<file path="src/rtl/combat_pkg.sv">
// combat_pkg
// Shared definitions for the combat referee: round state encoding, winner
// codes, default parameter values and two small arithmetic helpers used by
// the hit test and the health registers.
package combat_pkg;

    // Round state: waiting for a round, fighting, or results frozen.
    typedef enum logic [1:0] {
        ST_IDLE  = 2'd0,
        ST_FIGHT = 2'd1,
        ST_OVER  = 2'd2
    } state_t;

    // Winner codes as seen by the game FSM and the display logic.
    localparam logic [1:0] W_NONE = 2'b00;
    localparam logic [1:0] W_P1   = 2'b01;
    localparam logic [1:0] W_P2   = 2'b10;
    localparam logic [1:0] W_DRAW = 2'b11;

    // Default tuning values.
    localparam logic [3:0] DEF_MAX_HEALTH = 4'd9;
    localparam logic [9:0] DEF_HIT_RANGE  = 10'd64;
    localparam logic [9:0] DEF_Y_TOL      = 10'd16;
    localparam int         DEF_COOLDOWN   = 25;

    // Distance between two screen coordinates, always larger minus smaller
    // so the unsigned subtraction never wraps.
    function automatic logic [9:0] abs_diff(input logic [9:0] a, input logic [9:0] b);
        return (a >= b) ? (a - b) : (b - a);
    endfunction

    // Health decrement that sticks at zero.
    function automatic logic [3:0] dec_sat(input logic [3:0] h);
        return (h == 4'd0) ? 4'd0 : (h - 4'd1);
    endfunction

endpackage

</file>
<file path="src/rtl/attack_channel.sv">
// attack_channel
// One player's attack front end: remembers the previous attack level,
// detects rising edges, and runs a cooldown counter that blocks further
// edges for a fixed number of active cycles after an accepted one.
//
// Ports:
//   effective_clk  in   clock
//   reset          in   asynchronous, active-high
//   attack         in   raw attack level
//   clear          in   round restart: zero the cooldown, accept nothing
//   run            in   round active and not paused
//   accept         out  this edge counts as an attack (combinational)
module attack_channel
    import combat_pkg::*;
#(
    parameter int COOLDOWN = DEF_COOLDOWN
) (
    input  logic effective_clk,
    input  logic reset,
    input  logic attack,
    input  logic clear,
    input  logic run,
    output logic accept
);

    localparam int CW = $clog2(COOLDOWN + 1);

    logic          hist_q;
    logic          hist_d;
    logic [CW-1:0] cd_q;
    logic [CW-1:0] cd_d;

    // The history register always tracks the input, even when paused, so an
    // edge that happens while the fight is not running is lost rather than
    // replayed later.
    always_comb begin
        hist_d = attack;
        accept = attack & ~hist_q & run & ~clear & (cd_q == '0);
        cd_d   = cd_q;
        if (clear) begin
            cd_d = '0;
        end else if (accept) begin
            cd_d = CW'(COOLDOWN);
        end else if (run && cd_q != '0) begin
            cd_d = cd_q - CW'(1);
        end
    end

    always_ff @(posedge effective_clk or posedge reset) begin
        if (reset) begin
            hist_q <= 1'b0;
            cd_q   <= '0;
        end else begin
            hist_q <= hist_d;
            cd_q   <= cd_d;
        end
    end

endmodule

</file>
<file path="src/rtl/combat_referee.sv">
// combat_referee
// Decides which attacks land between the two players, tracks both health
// values and declares the end of the round and its winner.
//
// Ports:
//   effective_clk             in   clock
//   reset                     in   asynchronous, active-high
//   round_start               in   one-cycle pulse, starts/restarts a round
//   enable                    in   fight running (low pauses)
//   p1_attack, p2_attack      in   raw attack levels
//   p1_posx .. p2_posy        in   10-bit player positions
//   p1_health, p2_health      out  current health
//   p1_hit, p2_hit            out  one-cycle pulse when that player is damaged
//   game_over                 out  high from the final hit to the next round
//   winner                    out  00 none, 01 p1, 10 p2, 11 draw
module combat_referee
    import combat_pkg::*;
#(
    parameter logic [3:0] MAX_HEALTH = DEF_MAX_HEALTH,
    parameter logic [9:0] HIT_RANGE  = DEF_HIT_RANGE,
    parameter logic [9:0] Y_TOL      = DEF_Y_TOL,
    parameter int         COOLDOWN   = DEF_COOLDOWN
) (
    input  logic       effective_clk,
    input  logic       reset,
    input  logic       round_start,
    input  logic       enable,
    input  logic       p1_attack,
    input  logic       p2_attack,
    input  logic [9:0] p1_posx,
    input  logic [9:0] p1_posy,
    input  logic [9:0] p2_posx,
    input  logic [9:0] p2_posy,
    output logic [3:0] p1_health,
    output logic [3:0] p2_health,
    output logic       p1_hit,
    output logic       p2_hit,
    output logic       game_over,
    output logic [1:0] winner
);

    state_t     state_q, state_d;
    logic [3:0] p1_health_q, p1_health_d;
    logic [3:0] p2_health_q, p2_health_d;
    logic       p1_hit_q, p1_hit_d;
    logic       p2_hit_q, p2_hit_d;
    logic       game_over_q, game_over_d;
    logic [1:0] winner_q, winner_d;

    logic run;
    logic p1_accept;
    logic p2_accept;
    logic in_range;

    assign run = (state_q == ST_FIGHT) && enable;

    attack_channel #(
        .COOLDOWN(COOLDOWN)
    ) u_p1_channel (
        .effective_clk(effective_clk),
        .reset        (reset),
        .attack       (p1_attack),
        .clear        (round_start),
        .run          (run),
        .accept       (p1_accept)
    );

    attack_channel #(
        .COOLDOWN(COOLDOWN)
    ) u_p2_channel (
        .effective_clk(effective_clk),
        .reset        (reset),
        .attack       (p2_attack),
        .clear        (round_start),
        .run          (run),
        .accept       (p2_accept)
    );

    // Range is symmetric, so one comparator pair serves both attackers.
    assign in_range = (abs_diff(p1_posx, p2_posx) <= HIT_RANGE) &&
                      (abs_diff(p1_posy, p2_posy) <= Y_TOL);

    // Next-state and next-output logic. Both players' hits are applied on the
    // same edge, and the end-of-round test looks at the post-hit healths so
    // a simultaneous double knockout is reported as a draw.
    always_comb begin
        state_d     = state_q;
        p1_health_d = p1_health_q;
        p2_health_d = p2_health_q;
        p1_hit_d    = 1'b0;
        p2_hit_d    = 1'b0;
        game_over_d = game_over_q;
        winner_d    = winner_q;

        if (round_start) begin
            state_d     = ST_FIGHT;
            p1_health_d = MAX_HEALTH;
            p2_health_d = MAX_HEALTH;
            game_over_d = 1'b0;
            winner_d    = W_NONE;
        end else begin
            case (state_q)
                ST_FIGHT: begin
                    if (p1_accept && in_range) begin
                        p2_health_d = dec_sat(p2_health_q);
                        p2_hit_d    = 1'b1;
                    end
                    if (p2_accept && in_range) begin
                        p1_health_d = dec_sat(p1_health_q);
                        p1_hit_d    = 1'b1;
                    end
                    if (p1_health_d == 4'd0 || p2_health_d == 4'd0) begin
                        state_d     = ST_OVER;
                        game_over_d = 1'b1;
                        if (p1_health_d == 4'd0 && p2_health_d == 4'd0) begin
                            winner_d = W_DRAW;
                        end else if (p2_health_d == 4'd0) begin
                            winner_d = W_P1;
                        end else begin
                            winner_d = W_P2;
                        end
                    end
                end
                ST_OVER: begin
                    state_d = ST_OVER;
                end
                default: begin
                    state_d = ST_IDLE;
                end
            endcase
        end
    end

    always_ff @(posedge effective_clk or posedge reset) begin
        if (reset) begin
            state_q     <= ST_IDLE;
            p1_health_q <= MAX_HEALTH;
            p2_health_q <= MAX_HEALTH;
            p1_hit_q    <= 1'b0;
            p2_hit_q    <= 1'b0;
            game_over_q <= 1'b0;
            winner_q    <= W_NONE;
        end else begin
            state_q     <= state_d;
            p1_health_q <= p1_health_d;
            p2_health_q <= p2_health_d;
            p1_hit_q    <= p1_hit_d;
            p2_hit_q    <= p2_hit_d;
            game_over_q <= game_over_d;
            winner_q    <= winner_d;
        end
    end

    assign p1_health = p1_health_q;
    assign p2_health = p2_health_q;
    assign p1_hit    = p1_hit_q;
    assign p2_hit    = p2_hit_q;
    assign game_over = game_over_q;
    assign winner    = winner_q;

endmodule

</file>
<file path="config.mk">
export PLATFORM = asap7
export DESIGN_NAME = combat_referee
export DESIGN_NICKNAME = d
export VERILOG_FILES = /design/src/rtl/combat_pkg.sv /design/src/rtl/attack_channel.sv /design/src/rtl/combat_referee.sv
export SDC_FILE = /design/constraint.sdc
export NUM_CORES = 1
export LEC_CHECK = 0
export BUFFER_PORTS_ARGS = -buffer_cell BUFx3_ASAP7_75t_R
export CORE_ASPECT_RATIO = 0.75
export CORE_MARGIN = 1.2
export CORE_UTILIZATION = 59
export CORNER = WC
export CTS_CLUSTER_SIZE = 14
export DETAILED_ROUTE_END_ITERATION = 8
export PLACE_DENSITY = 0.91
export SLEW_MARGIN = 15
export SYNTH_ARGS = -nofsm -noshare
export SYNTH_HDL_FRONTEND = slang
export SYNTH_SLANG_ARGS = --single-unit
</file>
<file path="constraint.sdc">
# times in ps, capacitances in fF
create_clock -name effective_clk -period 660 [get_ports effective_clk]
set_input_delay 0 -clock effective_clk [delete_from_list [all_inputs] [get_ports effective_clk]]
set_output_delay 0 -clock effective_clk [all_outputs]
set_load 3 [all_outputs]
</file>
# Word level (Yosys, flattened, before mapping)
# Cells that the tools add are included.
[totals]
register_bits = 27
inputBits = 46
out_inout_bits = 13
wordCells = 95
[op_classes]
addsub = 8
magnitude_cmp = 4
eq_ne = 3
mux = 37
bitwise = 11
n_reduce_logical = 21
[op_table]
columns = ["operator", "count"]
rows = [
  ["$mux W4", 12],
  ["$sub A10 B10 Y10", 4],
  ["$mux W5", 6],
  ["$ge A10 B10 Y1", 2],
  ["$mux W10", 2],
  ["$logic_not A4 Y1", 4],
  ["$mux W2", 7],
  ["$le A10 B5 Y1 const B", 1],
  ["$le A10 B7 Y1 const B", 1],
  ["$logic_not A5 Y1", 2],
  ["$reduce_bool A5 Y1", 2],
  ["$sub A5 B1 Y5 const B", 2],
  ["$mux W1", 9],
  ["$and A1 B1 Y1", 8],
  ["$sub A4 B1 Y4 const B", 2],
  ["$logic_and A1 B1 Y1", 7],
  ["$reduce_bool A3 Y1", 2],
  ["$pmux W2 S2", 1],
  ["$reduce_bool A2 Y1", 2],
  ["$ne A3 B2 Y1 const B", 1],
  ["$not A1 Y1", 3],
  ["$eq A2 B1 Y1 const B", 1],
  ["$eq A2 B2 Y1 const B", 1],
  ["$reduce_and A2 Y1", 1],
  ["$logic_or A1 B1 Y1", 1],
]

# Logic depth before layout (Yosys ltp)
# Gate-level depths: netlist of the first run.
[logic_depth]
ltp_word = 15
depth_mapped = 12
mapped_depth_nobuf = 11

# Hierarchy
# From an unflattened synthesis of the first run, not the netlist that was laid out.
[hier_totals]
cells_unflattened = 382
hier_area_um2 = 46.496
[by_module_without_submodules]
columns = ["mod", "instances", "cells_each", "area_per_inst_um2", "seq_area_each_um2"]
rows = [
  ["combat_referee", 1, 316, 37.106, 5.686],
  ["attack_channel", 2, 33, 4.695, 2.274],
]

# Worst setup path after synthesis of the first run
# Ideal clock, no wire load.
[synth_timing]
path_kind = "input -> register"
start = "input port p1_posx[8]"
end = "register p2_health_q[1] (netlist: p2_health[1])"
setup_time_ps = 34.2
t_arrival_ps = 538.1
required_ps = 625.8
slack_ps = 87.7
path_stages = 12
path_buffers = 1
cell_sequence = "BUFx6f -> XNOR2x1 -> AND2x4 -> AO32x1 -> AO211x2 -> OA211x2 -> XOR2x2 -> OR2x2 -> OA211x2 -> AND5x2 -> AND4x2 -> OA21x2"
[synth_via]
elab_chain_cells = 10
word_cells_on_any_way = 12
classes_between = "2 x add/sub; 2 x order compare; 6 x mux; 2 x reduce/logical"
[synth_rtl]
columns = ["element", "line", "rtl"]
rows = [
  ["from (decl)", "combat_referee.sv:30", "input logic [9:0] p1_posx,"],
  ["$sub A10 B10 Y10 / $ge A10 B10 Y1 (equally long branches)", "combat_pkg.sv:29", "return (a >= b) ? (a - b) : (b - a);"],
  ["$mux W10 *", "combat_pkg.sv:29", ""],
  ["$le A10 B7 Y1 *", "combat_referee.sv:80", "assign in_range = (abs_diff(p1_posx, p2_posx) <= HIT_RANGE) &&"],
  ["$logic_and A1 B1 Y1 *", "combat_referee.sv:80", ""],
  ["$logic_and A1 B1 Y1 *", "combat_referee.sv:104", "if (p1_accept && in_range) begin"],
  ["$mux W4 *", "combat_referee.sv:104", ""],
  ["$mux W4 *", "combat_referee.sv:102", "case (state_q)"],
  ["$mux W4 *", "combat_referee.sv:95", "if (round_start) begin"],
  ["$mux W4 *", "combat_referee.sv:102", ""],
  ["$mux W4 *", "combat_referee.sv:95", ""],
  ["to (signal assigned)", "combat_referee.sv:146", "p2_health_q <= p2_health_d;"],
  ["to (decl)", "combat_referee.sv:44", "logic [3:0] p2_health_q, p2_health_d;"],
]
# Every way passes the cells marked *; elsewhere a longest branch is shown, timed or not. The select of a mux whose other input is x is not followed.
# A chain may end at the register's enable or synchronous reset.

# Worst setup path in the final report of the first run
[layout_timing]
start = "register state_q[0]"
end = "register p2_health_q[1] (netlist: p2_health[1])"
[layout_via]
elab_chain_cells = 11
word_cells_on_any_way = 12
classes_between = "1 x eq/ne; 5 x mux; 3 x bitwise; 3 x reduce/logical"
[layout_rtl]
columns = ["element", "line", "rtl"]
rows = [
  ["from (decl)", "combat_referee.sv:42", "state_t state_q, state_d;"],
  ["from (signal assigned)", "combat_referee.sv:144", "state_q <= state_d;"],
  ["$eq A2 B1 Y1 *", "combat_referee.sv:55, combat_referee.sv:102", ""],
  ["$logic_and A1 B1 Y1", "combat_referee.sv:55", "assign run = (state_q == ST_FIGHT) && enable;"],
  ["$and A1 B1 Y1 (3 in series)", "attack_channel.sv:38", "accept = attack & ~hist_q & run & ~clear & (cd_q == '0);"],
  ["$logic_and A1 B1 Y1", "combat_referee.sv:104", ""],
  ["$mux W4", "combat_referee.sv:104", ""],
  ["$mux W4", "combat_referee.sv:102", ""],
  ["$mux W4", "combat_referee.sv:95", ""],
  ["$mux W4", "combat_referee.sv:102", ""],
  ["$mux W4", "combat_referee.sv:95", ""],
]
# Marks and branches as above.

==> impl_metrics.ini, run 1 <==
[synth]
ys_types = 39
synthArstFlopShare_pct = 100
netlist_area_sq_um = 49.0
synth.avg_cell_area_sq_um = 0.124
ys.warnings.count = 1
synth_top_cell_area_share_pct = 20.9
synthCells = 397
yosys-top-cells-area = DFFASRHQNx1 21%, XNOR2x2 10%, AND2x2 5.9%, MAJx2 5.6%, AND3x1 5.4%
yosysTopAreaCell = DFFASRHQNx1
ys_ff_latch = 27
ys_seq_area_share_pct = 20.9
ys.flop_type = DFFASRHQNx1

[pwr]
ir_drop_uv = 1770
pwr_density_cell_mw_per_mm2 = 2430
p_int_mw = 0.0844
p_leak_nw = 609
pwr-share-comb_pct = 60.8
p_sw_share_pct = 39.6
p_seq_share_pct = 27.4
p_clk_share_pct = 11.7
p_sw_mw = 0.0557

[worst_setup_path]
cp.arrival_ps = 620
cp-end-kind = register
worstReg2RegStart = state_q[0]$_DFFE_PP0P_
startpoint_type = register
worst-path-max-fanout = 6
critPathRequiredTime_ps = 715
cp-endpoint = p2_health[1]$_DFFE_PP0P_
critPathKind = reg2reg
critical_path.max_stage_delay_ps = 111
r2r_setup_slack_ps = 95
crit_chain = INVx1 > AND3x1 > AND2x2 > AND5x1 > AND5x2 > AND4x2 > OA21x2
r2r_cells = 7
cp.depth = 7
crit_buf_inv = 1
cp_top_family = simple AND/OR/NAND/NOR gates
startpoint = state_q[0]$_DFFE_PP0P_
slowest_stage = DFFASRHQNx1
r2r-end = p2_health[1]$_DFFE_PP0P_

[routing]
avgRoutedWirePerCell_microns = 1.73
firstDrtPassIters = 4
vias = 3903
dr.first_iter.drc_count = 95
drcViolationCount = 0
drtAntennaViolNets = 0
vias_per_cell = 7.07
routed_wl_microns = 956

[timing]
fmax_ghz = 1.77
fin_ws_ps = 95.2
clock_skew_ps = 9.08
relSlewSlack_pct = 41.3
hold_ws_ps = 3.17
finalSetupTns_ps = 0
tightest_slew_ps = 188
setup_viol_count_final = 0
drv_slew = 0
final.min_clock_period_ps = 565
hold_viol = 0
grt_setup_unrepaired = no
min_period_over_period_pct = 85.6

[finish]
final_cell_mix = 59 x INVx1, 58 x BUFx3, 33 x AND2x2
antennaDiodeCount = 0
final_common_cell = INVx1
area_growth_pct = 18.1
nets = 543
drive_gt1_share_pct = 44.6
fillCellCount = 398

[floorplanning]
dieArea_sq_um = 133
fp-row-count = 28
start_util_pct = 61.9
die_w_microns = 12.9
fp.dieH_microns = 10.3
core-area_sq_um = 79.2
num_io_pins = 59

[clocking]
h-tree-depth = 1
clk_latency_ps = 79
cts_setup_buffers = 0
cts_buffer_depth = 2
ctsResizeCount = 0
cts_root_buf = BUFx2
cts.sinks = 27
cts_made_buffers = 3
path_clk_slew_ps = 77
cts_tree = built

[run_status]
outcome = complete, no violations

[global_routing]
grt_pass1_wl_microns = 1610
grt_pass1_vias = 3690
overflow = 0
grtUsageTotal_pct = 8.75
grt_max_degree = 28

[placement]
portBuffers = 58
pre_cts_slack_ps = 47.4
dp_hpwl_microns = 811
globalplace.congestion = 0.537

[run]
cap_violations = 0

[hold_path]
holdCritPathClass = in2async
worst min-delay path, delay by kind of cell:
kind,cells,cell delay [ps]
buffers and inverters,4,147
worst min path at each step:
stage / start / endpoint / slack [ps]
6_report: reset / u_p2_channel.cd_q[0]$_DFFE_PP0P_ / 3
5_1_grt: reset / u_p2_channel.cd_q[1]$_DFFE_PP0P_ / 7
4_1_cts: reset / u_p2_channel.cd_q[0]$_DFFE_PP0P_ / 4
3_5_place_dp: p2_attack / u_p2_channel.hist_q$_DFF_PP0_ / 6
3_3_place_gp: p2_attack / u_p2_channel.hist_q$_DFF_PP0_ / 7
2_1_floorplan: p1_attack / u_p1_channel.hist_q$_DFF_PP0_ / -19
power groups by stage:
stage / Sequential (mW) / Combinational (mW) / Clock [mW]
floorplan: 0.0389 / 0.0719 / 0
global placement: 0.0393 / 0.0822 / 0
detailed placement: 0.0394 / 0.0839 / 0
CTS: 0.0386 / 0.0852 / 0.0163
global route: 0.0390 / 0.0896 / 0.0178
finish: 0.0386 / 0.0856 / 0.0165
layer usage:
| metal | wire, microns | GRT usage (%) | share of wire (%) | up-vias |
|---|---|---|---|---|
| M7 | 0 | 0 | 0 | - |
| M6 | 0 | 0 | 0 | 0 |
| M5 | 31 | 1.79 | 3.2 | 0 |
| M4 | 106 | 2.07 | 11 | 29 |
| M3 | 458 | 17.4 | 48 | 244 |
| M2 | 359 | 21.1 | 38 | 2080 |
| M1 | - | - | - | 1550 |
cell type report:
cell class	instances	area (sq um)	area share, %
multi-input cells	304	35.7	61.6
flip-flops and latches	27	10.2	17.7
repair buffers	75	6.31	10.9
inverters	59	2.58	4.46
well taps	56	1.63	2.82
tie cells	27	1.18	2.04
clock buffers	3	0.219	0.378
clock inverters	1	0.0875	0.151
flip-flops by register name (all words and copies together) (netlist names):
register	count
winner	2
p2_health	4
state_q	2
u_p1_channel.cd_q	5
u_p2_channel.cd_q	5
game_over	1
p2_hit	1
p1_health	4
u_p2_channel.hist_q	1
p1_hit	1
u_p1_channel.hist_q	1
stage by stage:
step	power, mW	util [%]	std cells	instance area [sq um]
6_report	0.141	73.1	552	57.9
5_1_grt	0.146	73.1	552	57.9
4_1_cts	0.140	73.1	552	57.9
3_5_place_dp	0.123	71.4	534	56.6
3_3_place_gp	0.121	71.4	534	56.6
2_1_floorplan	0.111	-	423	50.2
synth_stat cells, types with 2 or more instances:
| cell type | number |
|---|---|
| AND2x2 | 33 |
| AND2x4 | 2 |
| AND3x1 | 30 |
| AND4x1 | 10 |
| AND5x1 | 3 |
| AND5x2 | 2 |
| AO21x1 | 20 |
| AO221x1 | 2 |
| AO22x1 | 7 |
| AO31x2 | 8 |
| AO32x1 | 5 |
| AOI211x1 | 4 |
| AOI21x1 | 16 |
| AOI221x1 | 2 |
| BUFx2 | 5 |
| DFFASRHQNx1 | 27 |
| INVx1 | 59 |
| MAJx2 | 21 |
| NAND2x1 | 25 |
| NAND3x1 | 2 |
| NOR2x1 | 17 |
| OA211x2 | 6 |
| OA21x2 | 14 |
| OA31x2 | 6 |
| OAI21x1 | 5 |
| OR2x2 | 11 |
| OR3x1 | 10 |
| XNOR2x2 | 31 |
| XOR2x2 | 4 |
kinds of logic (layout without fill, tap and decap cells):
family,Yosys count,after routing,synth area share (%)
compound gates,100,100,27.1
fa+ha+maj,21,21,5.62
buf+inv,65,138,6.30
other cells,1,27,0.0892
flops,27,27,20.9
xor+xnor,36,36,11.8
simple gates,147,147,28.2
what timing repair did:
item	CTS	global route
hold buffers	14	0
endpoints found under the hold margin	38	0
endpoints found under the setup margin	0	0
(Power assumes the default switching activity.)
==> run 2, diff against run 1 <==
--- a/config.mk
+++ b/config.mk
@@ -6,14 +6,18 @@
 export NUM_CORES = 1
 export LEC_CHECK = 0
 export BUFFER_PORTS_ARGS = -buffer_cell BUFx3_ASAP7_75t_R
+export CELL_PAD_IN_SITES_DETAIL_PLACEMENT = 1
+export CELL_PAD_IN_SITES_GLOBAL_PLACEMENT = 1
 export CORE_ASPECT_RATIO = 0.75
 export CORE_MARGIN = 1.2
-export CORE_UTILIZATION = 59
+export CORE_UTILIZATION = 45
 export CORNER = WC
 export CTS_CLUSTER_SIZE = 14
 export DETAILED_ROUTE_END_ITERATION = 8
-export PLACE_DENSITY = 0.91
+export PLACE_DENSITY = 0.9
 export SLEW_MARGIN = 15
 export SYNTH_ARGS = -nofsm -noshare
 export SYNTH_HDL_FRONTEND = slang
+export SYNTH_HIERARCHICAL = 1
+export SYNTH_MINIMUM_KEEP_SIZE = 0
 export SYNTH_SLANG_ARGS = --single-unit
==> run 2 against run 1 <==
Largest cell class unchanged. Critical endpoint is now p1_health[2]$_DFFE_PP0P_. Sequential share of layout area is 0.41 points higher. Count of clock-buffer cells in the layout stayed put. Combinational power is 22% lower.
==> impl_metrics.ini, run 2 <==
[clocking]
cts_tree = built
clk_latency_ps = 81
cts_buffer_depth = 2
ctsResizeCount = 0
path_clk_slew_ps = 46
cts_made_buffers = 3
cts.sinks = 27
h-tree-depth = 1
cts_root_buf = BUFx4

[global_routing]
grtUsageTotal_pct = 8.32
overflow = 0
grt_pass1_wl_microns = 1750
grt_max_degree = 17
grt_pass1_vias = 3787

[pwr]
pwr-share-comb_pct = 58.6
p_clk_share_pct = 17.1
p_sw_share_pct = 40.5
pwr_density_cell_mw_per_mm2 = 2010
ir_drop_uv = 739
power_mw = 0.113
p_int_mw = 0.0669
p_seq_share_pct = 24.2
p_sw_mw = 0.0460
p_leak_nw = 602

[finish]
multi_input_area_sq_um = 32.8
nets = 540
reg_top3 = u_p1_channel/cd_q x5, u_p2_channel/cd_q x5
fillCellCount = 779
area_growth_pct = 21.7
drive_gt1_share_pct = 43.8
utilization_pct = 56.1
ff_latch_area_sq_um = 10.2
final_cell_mix = 62 x INVx1, 58 x BUFx3, 32 x BUFx2
antennaDiodeCount = 0
final_common_cell = INVx1

[floorplanning]
die_w_microns = 14.1
start_util_pct = 46.1
core-area_sq_um = 101
dieArea_sq_um = 158
num_io_pins = 59
fp.dieH_microns = 11.2
fp-row-count = 32

[synth]
yosysMostFrequentCell = INVx1
synthCells = 382
ys.warnings.count = 34
synth_top_cell_area_share_pct = 22.0
yosysTopAreaCell = DFFASRHQNx1
ys_seq_area_share_pct = 22.0
synth_common_cells = 62 x INVx1, 27 x DFFASRHQNx1, 27 x NAND2x1
netlist_area_sq_um = 46.5
yosys-top-cells-area = DFFASRHQNx1 22%, INVx1 5.8%, XNOR2x2 5.5%, MAJx2 5.1%, NAND2x1 5.1%
ys_ff_latch = 27
ys.flop_type = DFFASRHQNx1
synth.avg_cell_area_sq_um = 0.122
synthArstFlopShare_pct = 100
ys_types = 39

[worst_setup_path]
worstReg2RegStart = u_p2_channel/cd_q[0]$_DFFE_PP0P_
critPathKind = in2reg
startpoint_type = input pin
cp.arrival_ps = 635
cp-end-kind = register
r2r_setup_slack_ps = 174
critPathRequiredTime_ps = 714
r2r_cells = 6
r2r-end = p1_health[2]$_DFFE_PP0P_
worst-path-max-fanout = 6

[timing]
finalSetupTns_ps = 0
fmax_ghz = 1.72
relSlewSlack_pct = 31.2
drv_slew = 0
tightest_slew_ps = 220
grt_setup_unrepaired = no
final.min_clock_period_ps = 581
min_period_over_period_pct = 88.1
fin_ws_ps = 78.8
hold_viol = 0
clock_skew_ps = 5.89
setup_viol_count_final = 0

[hold_path]
holdCritPathClass = in2reg
holdPathEnd = p2_hit$_DFF_PP0_
hold_start = enable
min_delay_path_depth = 4

[routing]
firstDrtPassIters = 3
drtAntennaViolNets = 0
vias = 3931
drcViolationCount = 0
dr.first_iter.drc_count = 84
avgRoutedWirePerCell_microns = 1.90
routed_wl_microns = 1060
vias_per_cell = 7.06

[placement]
dp_hpwl_microns = 895
pre_cts_slack_ps = -6.35
globalplace.congestion = 0.508
portBuffers = 58

[run_status]
outcome = complete, no violations

[run]
cap_violations = 0
-- run 2: timing repair --
item / 4_1_cts / 5_1_grt
hold endpoints to repair: 40 / 0
hold buffers: 15 / 0
setup buffers: 0 / 0
-- run 2: kinds of logic after synthesis --
| family | Yosys count | synth area share (%) |
|---|---|---|
| AOI/OAI and AO/OA | 118 | 31.4 |
| xor gates and xnor gates | 27 | 9.47 |
| adders and majority gates | 18 | 5.08 |
| buffers and inverters | 69 | 7.18 |
| DFF | 27 | 22.0 |
| other | 3 | 0.282 |
| and+or+nand+nor | 120 | 24.6 |
-- run 2: stage by stage --
| stage | hold slack [ps] | instances | area, sq um |
|---|---|---|---|
| 4_1_cts | 4.24 | 557 | 56.6 |
| 3_3_place_gp | 7.62 | 538 | 55.1 |
| 2_1_floorplan | -18.9 | 406 | 47.5 |
| 5_1_grt | 5.42 | 557 | 56.6 |
| 6_report | 6.11 | 557 | 56.6 |
| 3_5_place_dp | 8.27 | 538 | 55.1 |
-- run 2: layout make-up --
type,instances,share of cell area (%)
flip-flops and latches,27,18.1
inverters,62,4.79
clock inverters,1,0.155
multi-input cells,283,57.9
tie cells,27,2.09
well taps,64,3.30
repair buffers,90,13.1
clock buffers,3,0.541
-- run 2: worst max-delay path: stages --
cell	delay [ps]
BUFx3	29
XNOR2x1	45
AND2x2	42
AO32x1	52
AOI21x1	51
OAI21x1	38
BUFx2	45
NOR2x1	25
OR3x1	31
AND4x1	65
AND5x2	74
AND5x1	70
AND2x2	36
OA21x2	30
-- run 2: layer usage --
layer,vias up,track usage [%],routed length [microns]
M5,0,1.34,23
M7,-,0,0
M1,1534,-,-
M3,202,17.0,512
M4,24,1.62,85
M6,0,0,0
M2,2171,20.2,440
-- run 2: power groups by stage --
| stage | Sequential, mW | Combinational [mW] | Clock [mW] |
|---|---|---|---|
| 2_1_floorplan | 0.0280 | 0.0507 | 0 |
| 3_3_place_gp | 0.0282 | 0.0639 | 0 |
| 3_5_place_dp | 0.0283 | 0.0651 | 0 |
| 4_1_cts | 0.0275 | 0.0664 | 0.0196 |
| 5_1_grt | 0.0277 | 0.0700 | 0.0208 |
| 6_report | 0.0275 | 0.0666 | 0.0194 |
-- run 2: worst max path at each step --
stage                           from                  endpoint  slack [ps]  cells past startpoint
after floorplan           p1_posx[5]  p2_health[2]$_DFFE_PP0P_          28                     13
after global placement    p1_posy[5]  p1_health[2]$_DFFE_PP0P_           2                     14
after detailed placement  p1_posy[5]  p1_health[2]$_DFFE_PP0P_          -6                     14
after CTS                 p1_posy[5]  p1_health[2]$_DFFE_PP0P_          81                     14
after global routing      p1_posy[4]  p1_health[2]$_DFFE_PP0P_          62                     14
final                     p1_posy[5]  p1_health[2]$_DFFE_PP0P_          79                     14
